**config.mk**
```make
export PLATFORM = ihp-sg13g2
export DESIGN_NAME = led_step_gen_flat
export DESIGN_NICKNAME = d
export VERILOG_FILES = /design/src/rtl/led_step_if.sv /design/src/rtl/led_step_gen.sv /design/src/flat_wrapper.sv
export SDC_FILE = /design/constraint.sdc
export NUM_CORES = 1
export LEC_CHECK = 0
export BUFFER_PORTS_ARGS = -buffer_cell sg13g2_buf_2
export CELL_PAD_IN_SITES_DETAIL_PLACEMENT = 0
export CELL_PAD_IN_SITES_GLOBAL_PLACEMENT = 1
export CORE_UTILIZATION = 55
export CTS_CLUSTER_SIZE = 7
export DETAILED_ROUTE_END_ITERATION = 16
export PLACE_DENSITY = 0.92
export SYNTH_ARGS = -nofsm -noshare
export SYNTH_HDL_FRONTEND = slang
export SYNTH_SLANG_ARGS = --single-unit
```
**constraint.sdc**
```tcl
create_clock -name clk -period 3.3 [get_ports clk]
set_input_delay 0 -clock clk [delete_from_list [all_inputs] [get_ports clk]]
set_output_delay 0 -clock clk [all_outputs]
set_load 0.01 [all_outputs]
```
**src/rtl/led_step_if.sv**
```systemverilog
// Button inputs and step/status outputs of the LED step generator.
// The slave modport is the generator; the master side drives the raw buttons.
interface led_step_if;
    logic       btn_up;
    logic       btn_down;
    logic       btn_pause;
    logic       step;
    logic [2:0] level;
    logic       paused;

    modport master (output btn_up, btn_down, btn_pause, input step, level, paused);
    modport slave  (input btn_up, btn_down, btn_pause, output step, level, paused);
endinterface

```
**src/rtl/led_step_gen.sv**
```systemverilog
// Debounced speed/pause buttons driving a prescaler that emits one-cycle step pulses.
// Step period is BASE_DIV >> level; a level change restarts the prescaler.
module led_step_gen #(
    parameter int BASE_DIV        = 50_000_000,
    parameter int DEBOUNCE_CYCLES = 1_000_000
) (
    input  logic         clk,
    input  logic         rst,
    led_step_if.slave    bus
);
    localparam int PW = $clog2(BASE_DIV + 1);
    localparam int DW = $clog2(DEBOUNCE_CYCLES);

    // Button order in the vectors below: [0]=up, [1]=down, [2]=pause
    logic [2:0]    raw, s1, s2, db, db_q, press;
    logic [DW-1:0] dcnt [3];

    logic [2:0]    lvl, lvl_nx;
    logic          pause_r, pause_nx;
    logic          step_r;
    logic [PW-1:0] pcnt, period;

    assign raw = {bus.btn_pause, bus.btn_down, bus.btn_up};

    always_ff @(posedge clk) begin
        if (rst) begin
            s1   <= '0;
            s2   <= '0;
            db   <= '0;
            db_q <= '0;
            for (int i = 0; i < 3; i++) dcnt[i] <= '0;
        end else begin
            s1   <= raw;
            s2   <= s1;
            db_q <= db;
            for (int i = 0; i < 3; i++) begin
                if (s2[i] == db[i]) begin
                    dcnt[i] <= '0;
                end else if (dcnt[i] == DW'(DEBOUNCE_CYCLES - 1)) begin
                    db[i]   <= s2[i];
                    dcnt[i] <= '0;
                end else begin
                    dcnt[i] <= dcnt[i] + 1'b1;
                end
            end
        end
    end

    // Only the rising edge of the debounced state counts; releases are ignored.
    assign press = db & ~db_q;

    always_comb begin
        lvl_nx = lvl;
        if (press[0] && !press[1] && lvl != 3'd7)
            lvl_nx = lvl + 3'd1;
        else if (press[1] && !press[0] && lvl != 3'd0)
            lvl_nx = lvl - 3'd1;
        pause_nx = pause_r ^ press[2];
    end

    assign period = PW'(BASE_DIV) >> lvl;

    always_ff @(posedge clk) begin
        if (rst) begin
            lvl     <= '0;
            pause_r <= 1'b0;
            pcnt    <= '0;
            step_r  <= 1'b0;
        end else begin
            lvl     <= lvl_nx;
            pause_r <= pause_nx;
            if (lvl_nx != lvl) begin
                pcnt   <= '0;
                step_r <= 1'b0;
            end else if (pause_r) begin
                step_r <= 1'b0;
            end else if (pcnt == period - PW'(1)) begin
                pcnt   <= '0;
                step_r <= 1'b1;
            end else begin
                pcnt   <= pcnt + PW'(1);
                step_r <= 1'b0;
            end
        end
    end

    assign bus.step   = step_r;
    assign bus.level  = lvl;
    assign bus.paused = pause_r;
endmodule

```
**src/flat_wrapper.sv**
```systemverilog
// flat-port wrapper written by rule: the top's interface ports become plain ports
module led_step_gen_flat 
#(
    parameter int BASE_DIV        = 50_000_000,
    parameter int DEBOUNCE_CYCLES = 1_000_000
)
  (clk, rst, bus_btn_up, bus_btn_down, bus_btn_pause, bus_step, bus_level, bus_paused);
  led_step_if bus_i ();
  input  logic clk;
  input  logic rst;
  input wire logic [$bits(bus_i.btn_up)-1:0] bus_btn_up;
  input wire logic [$bits(bus_i.btn_down)-1:0] bus_btn_down;
  input wire logic [$bits(bus_i.btn_pause)-1:0] bus_btn_pause;
  output wire logic [$bits(bus_i.step)-1:0] bus_step;
  output wire logic [$bits(bus_i.level)-1:0] bus_level;
  output wire logic [$bits(bus_i.paused)-1:0] bus_paused;
  assign bus_i.btn_up = bus_btn_up;
  assign bus_i.btn_down = bus_btn_down;
  assign bus_i.btn_pause = bus_btn_pause;
  assign bus_step = bus_i.step;
  assign bus_level = bus_i.level;
  assign bus_paused = bus_i.paused;
  led_step_gen #(.BASE_DIV(BASE_DIV), .DEBOUNCE_CYCLES(DEBOUNCE_CYCLES)) u_core (.clk(clk), .rst(rst), .bus(bus_i));
endmodule
```
==> summary.md, run 1 <==
| Metric | Value |
|---|---|
| Placeable Area | `0.0187 sq mm` |
| Worst slew margin | `0.856` |
| Cell variety after synth | `35` |
| Synthesized area | `approximately 0.010 sq mm` |
| Placed Instance Area | `about 0.011 sq mm` |
| DRC viols | `0` |
| Sequential element share of the synthesized area | `0.482` |
| # setup viols final | `0` |
| Clk pwr share | `0.280` |
| CTS sink cnt | `between 100 and 150` |
| Slew of the pin with the lowest slew margin | `roughly 0.36 ns` |
| Max_cap viols | `0` |
| Initial Utilization | `0.560` |
| Largest net degree at the start of global routing | `17` |
| P per Cell Area | `214 mW/mm^2` |
| Area grow syn2layout | `7.98%` |
| Final Cycle Share | `0.667` |
| DRT iter0 DRCs | `~240` |
| Crit path DAT | `around 2.4 ns` |
| Die Y | `173 um` |
| Failing checks | `fanout limit` |
| Max stage delay cell, worst path | `dfrbpq_1` |
| Switching Share | `0.138` |
| Final Net Count | `around 740` |
| Worst path required time | `between 3 and 4 ns` |
| GRT Total Usage | `0.0682` |
| Final Cell Area | `0.0113 sq mm` |
| CTS buffer count | `17` |
| CTS Root Buffer Type | `buf_4` |
| Placed Instances | `about 700` |
| Width of the die | `around 170 um` |
| First-pass GRT wire length | `roughly 25,000 um` |
| Power consumption | `2.41 mW` |
| Drt pass-1 iters | `4` |
| Buffers on Ports | `9` |
| Worst Skew | `~0.0076 ns` |
| Share of cells above drive strength 1 | `0.0458` |
| RSZ-0062 raised after global routing | `false` |
| Crit. End Element | `flop` |
| Crit-path most repeated cell | `buf_1` |
| Clk slew on worst S/H paths | `0.04 ns` |
| Startpoint types | `flop` |
| PnR worst setup slack | `roughly 1.1 ns` |
| Post-DRT Antenna Nets | `0` |
| Synth warn | `1` |
| Crit path max fanout | `8` |
| Non-Filler Instances | `743` |
| Pleak | `502 nW` |
| Net Sw Power | `approximately 0.33 mW` |
| R2r setup slk | `1.10 ns` |
| Post-synthesis sequential element count | `slightly above 100` |
| Cell-internal power | `between 2 and 2.5 mW` |
| Crit path cell chain | `buf_1 -> buf_1 -> buf_1 -> xnor2_1 -> o21ai_1 -> nor4_1 -> and4_1 -> a21o_1 -> buf_1 -> buf_1 -> buf_1 -> nor2_1` |
| Util after Layout | `0.605` |
| Via count | `between 4,000 and 5,000` |
| Initial antenna violation count | `0` |
| Worst ir drop on vdd | `around 4.9 mV` |
| Grt ovf | `0` |
| Setup TNS | `0 ns` |
| Hold slack | `approximately 0.19 ns` |
| Pre-CTS setup slack | `between 1 and 1.5 ns` |
| Die area | `0.0299 sq mm` |
| Crit path largest cell delay | `0.22 ns` |
| DP Wirelength | `11,100 um` |
| Mapped Cells | `around 620` |
| Final min period | `~2.2 ns` |
| Clk buf depth | `2` |
| H-tree depth | `4` |
| Comb power frac | `0.017` |
| Max-fanout violation count | `1` |
| RD Place Congestion | `0.484` |
| Mean area per synthesized cell | `16.8 sq um` |
| Max Clk Rate | `454 MHz` |
| Vias/cell | `between 5 and 6` |
| Post-Route WL | `between 10,000 and 15,000 um` |
| Hold crit path type | `in2reg` |
| CTS tree | `built` |
| Fin. max-slew vios | `0` |
| Final hold violation count | `0` |
| Antenna Cells | `0` |
| Status | `finished, violations left` |
| Num rows | `36` |
| Critical path class | `reg2reg` |
| Clock latency at the later pin of the worst-skew pair | `about 0.34 ns` |
| Post-CTS setup buffer count | `0` |
| Post-DR wirelength/cell | `19.6 um` |
| Register share of total power | `0.703` |
| N_taps | `0` |
| I/O pin cnt | `10` |
| CTS resizes | `0` |
| Vias in the first global route | `~4,300` |
[placed cells by master (no fill, tap or decap), types with 3 or more instances in the layout]
master,count
a21o_1,11
a21oi_1,20
a221oi_1,8
a22oi_1,4
and2_1,11
and3_1,7
and4_1,9
buf_1,26
buf_2,9
buf_8,16
dfrbpq_1,103
dlygate4sd3_1,5
inv_1,31
nand2_1,40
nand2b_1,19
nand3_1,36
nand3b_1,3
nand4_1,16
nor2_1,98
nor2b_1,23
nor3_1,23
nor3_2,3
nor4_1,11
o21ai_1,14
tiehi,103
xnor2_1,44
xor2_1,39
[final timing paths]
check | start | end | cells past startpoint
worst max-delay path | u_core.bus.level[2]$_SDFF_PP0_ | u_core.pcnt[2]$_SDFFE_PP0N_ | 12
worst min register to register | u_core.s1[2]$_SDFF_PP0_ | u_core.s2[2]$_SDFF_PP0_ | 1
worst min-delay path | bus_btn_pause | u_core.s1[2]$_SDFF_PP0_ | 3
worst max register to register | u_core.bus.level[2]$_SDFF_PP0_ | u_core.pcnt[2]$_SDFFE_PP0N_ | 12
[registers in the layout, summed over array words and instances (netlist names)]
name and flops:
u_core.bus.step 1, u_core.pcnt 26, u_core.db_q 3, u_core.bus.paused 1
u_core.s1 3, u_core.s2 3, u_core.db 3, u_core.bus.level 3
u_core.dcnt 60
[logic make-up (layout without fill, tap and decap cells)]
| kind of cell | after synthesis | in the layout | share of synthesized area |
|---|---|---|---|
| multiplexers | 2 | 2 | 0.00347 |
| buffers and inverters | 70 | 88 | 0.0782 |
| flip-flops | 103 | 103 | 0.482 |
| other | 1 | 103 | 0.000694 |
| XOR/XNOR | 83 | 83 | 0.115 |
| AO/OA/AOI/OAI | 57 | 57 | 0.0581 |
| AND/OR/NAND/NOR | 307 | 307 | 0.262 |
[repair_timing]
item / 4_1_cts / 5_1_grt
endpoints found under the hold margin: 9 / 0
setup endpoints to repair: 0 / 0
hold buffers: 5 / 0
[final cells by class]
class                           count  area [sq um]
Clock buffer                       17           392
Clock inverter                      9          49.0
Fill cell                         992          7380
Inverter                           22           120
Multi-Input combinational cell    449          4590
Sequential cell                   103          5050
Tie cell                          103           748
Timing Repair Buffer               40           352
[Yosys cell counts]
| cell type | count | area share |
|---|---|---|
| and2_1 | 11 | 0.0095 |
| or4_1 | 2 | 0.0028 |
| nor4_1 | 11 | 0.011 |
| a22oi_1 | 4 | 0.0041 |
| buf_1 | 13 | 0.0090 |
| buf_8 | 12 | 0.027 |
| tiehi | 1 | 0.00069 |
| xnor2_1 | 44 | 0.061 |
| a21o_1 | 11 | 0.013 |
| and2_2 | 1 | 0.0010 |
| nand4_1 | 16 | 0.017 |
| nor2b_1 | 23 | 0.020 |
| buf_2 | 8 | 0.0069 |
| a21oi_1 | 20 | 0.017 |
| nand3_1 | 36 | 0.031 |
| o21ai_1 | 14 | 0.012 |
| nand2b_1 | 19 | 0.016 |
| nor2b_2 | 1 | 0.0012 |
| nand2b_2 | 1 | 0.0014 |
| nor3_2 | 3 | 0.0047 |
| nor3_1 | 23 | 0.020 |
| nor4_2 | 2 | 0.0042 |
| xor2_1 | 39 | 0.054 |
| dfrbpq_1 | 103 | 0.48 |
| mux2_1 | 2 | 0.0035 |
| buf_16 | 1 | 0.0043 |
| a221oi_1 | 8 | 0.011 |
| and4_1 | 9 | 0.012 |
| or3_1 | 1 | 0.0012 |
| and3_1 | 7 | 0.0085 |
| nand3b_1 | 3 | 0.0036 |
| nand2_1 | 40 | 0.028 |
| nor2_1 | 98 | 0.068 |
| buf_4 | 14 | 0.019 |
| inv_1 | 22 | 0.011 |
[per-layer routing]
| layer | vias up | GRT usage | wire, um |
|---|---|---|---|
| Metal4 | 2 | 0.000749 | 417 |
| Metal3 | 91 | 0.103 | 6050 |
| Metal2 | 1854 | 0.177 | 8090 |
| Metal1 | 2278 | - | - |
| Metal5 | - | 0 | 9 |
[critical path, delay by kind of cell (launching register included)]
kind	cells	cell delay (ns)
xor gates and xnor gates	1	0.16
and+or+nand+nor	3	0.46
AOI/OAI and AO/OA	2	0.24
DFF	1	0.22
buffers and inverters	6	0.99
[power by group through the flow]
stage	Clock [mW]	Combinational, mW	Sequential (mW)
2_1_floorplan	0	0.0416	1.72
3_3_place_gp	0	0.0357	1.72
3_5_place_dp	0	0.0364	1.72
4_1_cts	0.702	0.0400	1.70
5_1_grt	0.743	0.0483	1.70
6_report	0.675	0.0418	1.70
Power figures use the tool's default switching activity.
==> run 2, diff against run 1 <==
--- a/config.mk
+++ b/config.mk
@@ -5,13 +5,14 @@
 export SDC_FILE = /design/constraint.sdc
 export NUM_CORES = 1
 export LEC_CHECK = 0
+export ABC_AREA = 1
 export BUFFER_PORTS_ARGS = -buffer_cell sg13g2_buf_2
 export CELL_PAD_IN_SITES_DETAIL_PLACEMENT = 0
 export CELL_PAD_IN_SITES_GLOBAL_PLACEMENT = 1
-export CORE_UTILIZATION = 55
+export CORE_UTILIZATION = 44
 export CTS_CLUSTER_SIZE = 7
 export DETAILED_ROUTE_END_ITERATION = 16
-export PLACE_DENSITY = 0.92
+export PLACE_DENSITY = 0.81
 export SYNTH_ARGS = -nofsm -noshare
 export SYNTH_HDL_FRONTEND = slang
 export SYNTH_SLANG_ARGS = --single-unit
==> constraint.sdc (replaced) <==
create_clock -name clk -period 1.9 [get_ports clk]
set_input_delay 0 -clock clk [delete_from_list [all_inputs] [get_ports clk]]
set_output_delay 0 -clock clk [all_outputs]
set_load 0.01 [all_outputs]
==> run 2 against run 1 <==
The run still ends with fanout limit unresolved. Cell count grew 13%. Wire length shrank 1.3%. Power grew 100%. Sequential power grew 74%. Register-to-register slack lost 0.99 ns. Die area grew 11%. Largest power group unchanged.
==> summary.md, run 2 <==
| Metric | Value |
|---|---|
| Share of cells above drive strength 1 | `0.105` |
| Commonest cells post-synth | `nor2_1 (130), dfrbpq_1 (103), inv_1 (94)` |
| Initial antenna violation count | `0` |
| Most frequent cells in the layout | `nor2_1 (127), tiehi (103), inv_1 (102)` |
| Status | `finished, violations left` |
| DP Wirelength | `around 11,000 um` |
| Most numerous cell in the Yosys netlist | `nor2_1` |
| Via count | `4,322` |
| Startpoint types | `flop` |
| Post-DR wirelength/cell | `roughly 17 um` |
| Drt pass-1 iters | `4` |
| Mux share of post-synthesis cell area | `0` |
| Clk pwr share | `0.387` |
| Switching Share | `0.139` |
| Cell-internal power | `4.24 mW` |
| Final min period | `1.79 ns` |
| Fin. max-slew vios | `0` |
| R2r setup slk | `about 0.11 ns` |
| CTS sink cnt | `between 100 and 150` |
| H-tree depth | `4` |
| Top_reg_cell synth | `dfrbpq_1` |
| Xor/xnor cell area share of the yosys netlist | `0.0152` |
| Vias in the first global route | `between 4,000 and 5,000` |
| Pleak | `631 nW` |
| DR WL Metal4 | `between 150 and 200 um` |
| Largest register by flop count | `u_core.dcnt` |
| Multi-input gate area | `0.00393 sq mm` |
| DRC viols | `0` |
| GRT Total Usage | `0.0609` |
| Crit path max fanout | `5` |
| Sequential element share of the synthesized area | `0.529` |
| Failing checks | `fanout limit` |
| # setup viols final | `0` |
| Clk slew on worst S/H paths | `~0.030 ns` |
| Worst ir drop on vdd | `7.51 mV` |
| Max_cap viols | `0` |
| Final hold violation count | `0` |
| Setup TNS | `0 ns` |
| Wl on Metal2 | `just over 8000 um` |
| Vias/cell | `about 5.1` |
| Largest cells by area after synthesis | `dfrbpq_1 (53%), nor2_1 (9.9%), nor3_1 (8.1%)` |
| Grt ovf | `0` |
| Initial Utilization | `0.452` |
| Max-fanout violation count | `1` |
| Comb power frac | `0.014` |
| Register share of total power | `0.600` |
| Net Sw Power | `about 0.68 mW` |
| Die Y | `roughly 180 um` |
| Crit. End Element | `flop` |
| Share of the synthesized area in the top cell type | `0.529` |
| Main combinational cell family by area after synthesis | `simple AND/OR/NAND/NOR gates` |
| PnR worst setup slack | `~0.11 ns` |
| RSZ-0062 raised after global routing | `true` |
| Post-synthesis simple-gate area fraction | `0.341` |
| Placeable Area | `between 0.02 and 0.025 sq mm` |
| Critical path class | `reg2reg` |
| Power consumption | `between 4 and 5 mW` |
| Synth warn | `1` |
| Dominant cell type by area after synthesis | `dfrbpq_1` |
| Area grow syn2layout | `22.8%` |
| Num rows | `38` |
| I/O pin cnt | `10` |
| Largest regs | `u_core.dcnt (60), u_core.pcnt (26)` |
| Crit path DAT | `roughly 2.0 ns` |
| Metal3 wire len | `5920 um` |
| Die area | `0.0332 sq mm` |
| Synthesized area | `0.00954 sq mm` |
| Post-DRT Antenna Nets | `0` |
| Worst Skew | `~0.007 ns` |
| Post-synthesis sequential element count | `103` |
| Worst path required time | `between 2 and 2.5 ns` |
| Mapped Cells | `between 600 and 700` |
| Buffers on Ports | `9` |
| First-pass GRT wire length | `24,100 um` |
| Post-Route WL | `around 14,000 um` |
| Commonest non-fill, non-tap cell in the layout | `nor2_1` |
| Cell variety after synth | `28` |
| RD Place Congestion | `0.446` |
| Clock latency at the later pin of the worst-skew pair | `approximately 0.30 ns` |
| Largest net degree at the start of global routing | `17` |
| R2r worst-path depth | `16` |
| CTS tree | `built` |
| Final Cycle Share | `0.941` |
| Max Clk Rate | `559 MHz` |
| Worst slew margin | `0.854` |
| # fillers | `1,201` |
| Hold crit path type | `in2reg` |
| CTS Root Buffer Type | `buf_8` |
| Antenna Cells | `0` |
| Width of the die | `182 um` |
| Clk buf depth | `2` |
| Slew of the pin with the lowest slew margin | `roughly 0.37 ns` |
| Final Net Count | `about 840` |
| CTS buffer count | `17` |
| WHS Path Cells | `3` |
| Pre-CTS setup slack | `approximately 0.038 ns` |
| FF/Latch Area | `slightly above 0.005 sq mm` |
| N_taps | `0` |
| Compound-gate portion of the synthesized area | `0.0491` |
| Mean area per synthesized cell | `around 15 sq um` |
| Max FFs per register | `60` |
| P per Cell Area | `~420 mW/mm^2` |
| DRT iter0 DRCs | `roughly 140` |
## run 2: cell types whose count changed after synthesis, moves of 32 or more
cell and delta:
nor2_1 +32, xnor2_1 -34, xor2_1 -39, inv_1 +72, nor3_1 +62
## run 2: cell type report
type,instances,share of cell area
Sequential cell,103,0.432
Multi-Input combinational cell,435,0.336
Clock buffer,17,0.0640
Tie cell,103,0.0638
Timing Repair Buffer,77,0.0554
Inverter,96,0.0451
Clock inverter,9,0.00418
## run 2: power groups by stage
stage / registers, mW / logic [mW] / clock network, mW
detailed placement: 2.98 / 0.0599 / 0
global route: 2.95 / 0.0789 / 2.04
floorplan: 2.98 / 0.0448 / 0
finish: 2.95 / 0.0687 / 1.90
CTS: 2.95 / 0.0652 / 1.96
global placement: 2.98 / 0.0590 / 0
## run 2: per-stage QoR
step	std cells	utilization	hold slack [ns]	area (sq um)
after CTS	799	0.537	0.218	11300
final	840	0.555	0.232	11700
after floorplan	749	-	0.0901	10300
after global placement	769	0.496	0.155	10500
after global routing	840	0.555	0.212	11700
after detailed placement	769	0.496	0.157	10500
## run 2: repair_timing
action	CTS	global route
gates resized for setup	0	25
endpoints found under the hold margin	8	0
setup buffers	0	41
setup endpoints to repair	0	31
hold buffers	4	0
## run 2: path summary, 6_finish.rpt
check,end,from
hold reg to reg,u_core.s2[0]$_SDFF_PP0_,u_core.s1[0]$_SDFF_PP0_
setup / recovery,u_core.dcnt[0][18]$_SDFF_PN0_,u_core.dcnt[0][0]$_SDFF_PN0_
hold / removal,u_core.s1[0]$_SDFF_PP0_,bus_btn_up
setup reg to reg,u_core.dcnt[0][18]$_SDFF_PN0_,u_core.dcnt[0][0]$_SDFF_PN0_
## run 2: logic make-up after synthesis
family / Yosys count
compound gates: 51
flops: 103
simple gates: 374
other cells: 1
xor+xnor: 10
buf+inv: 108
## run 2: critical path: stages (launching register included)
cell and delay [ns]:
dfrbpq_2 0.19, nand2_2 0.06, nor2b_2 0.06, nand2_2 0.06
nor2b_2 0.07, nand3_1 0.12, nor2b_2 0.10, nand2_2 0.08
nor2b_2 0.07, nand2_2 0.07, nor3_2 0.14, nand3_1 0.17
nor3_2 0.19, buf_1 0.12, nand3_1 0.08, nand2_1 0.05
nor2_1 0.04
## run 2: routing by layer
| layer | GRT usage | vias up | part of all wire |
|---|---|---|---|
| Metal1 | - | 2452 | - |
| Metal3 | 0.0943 | 46 | 0.41 |
| Metal4 | 0 | 0 | 0.013 |
| Metal2 | 0.156 | 1824 | 0.57 |
| Metal5 | 0 | - | 0 |
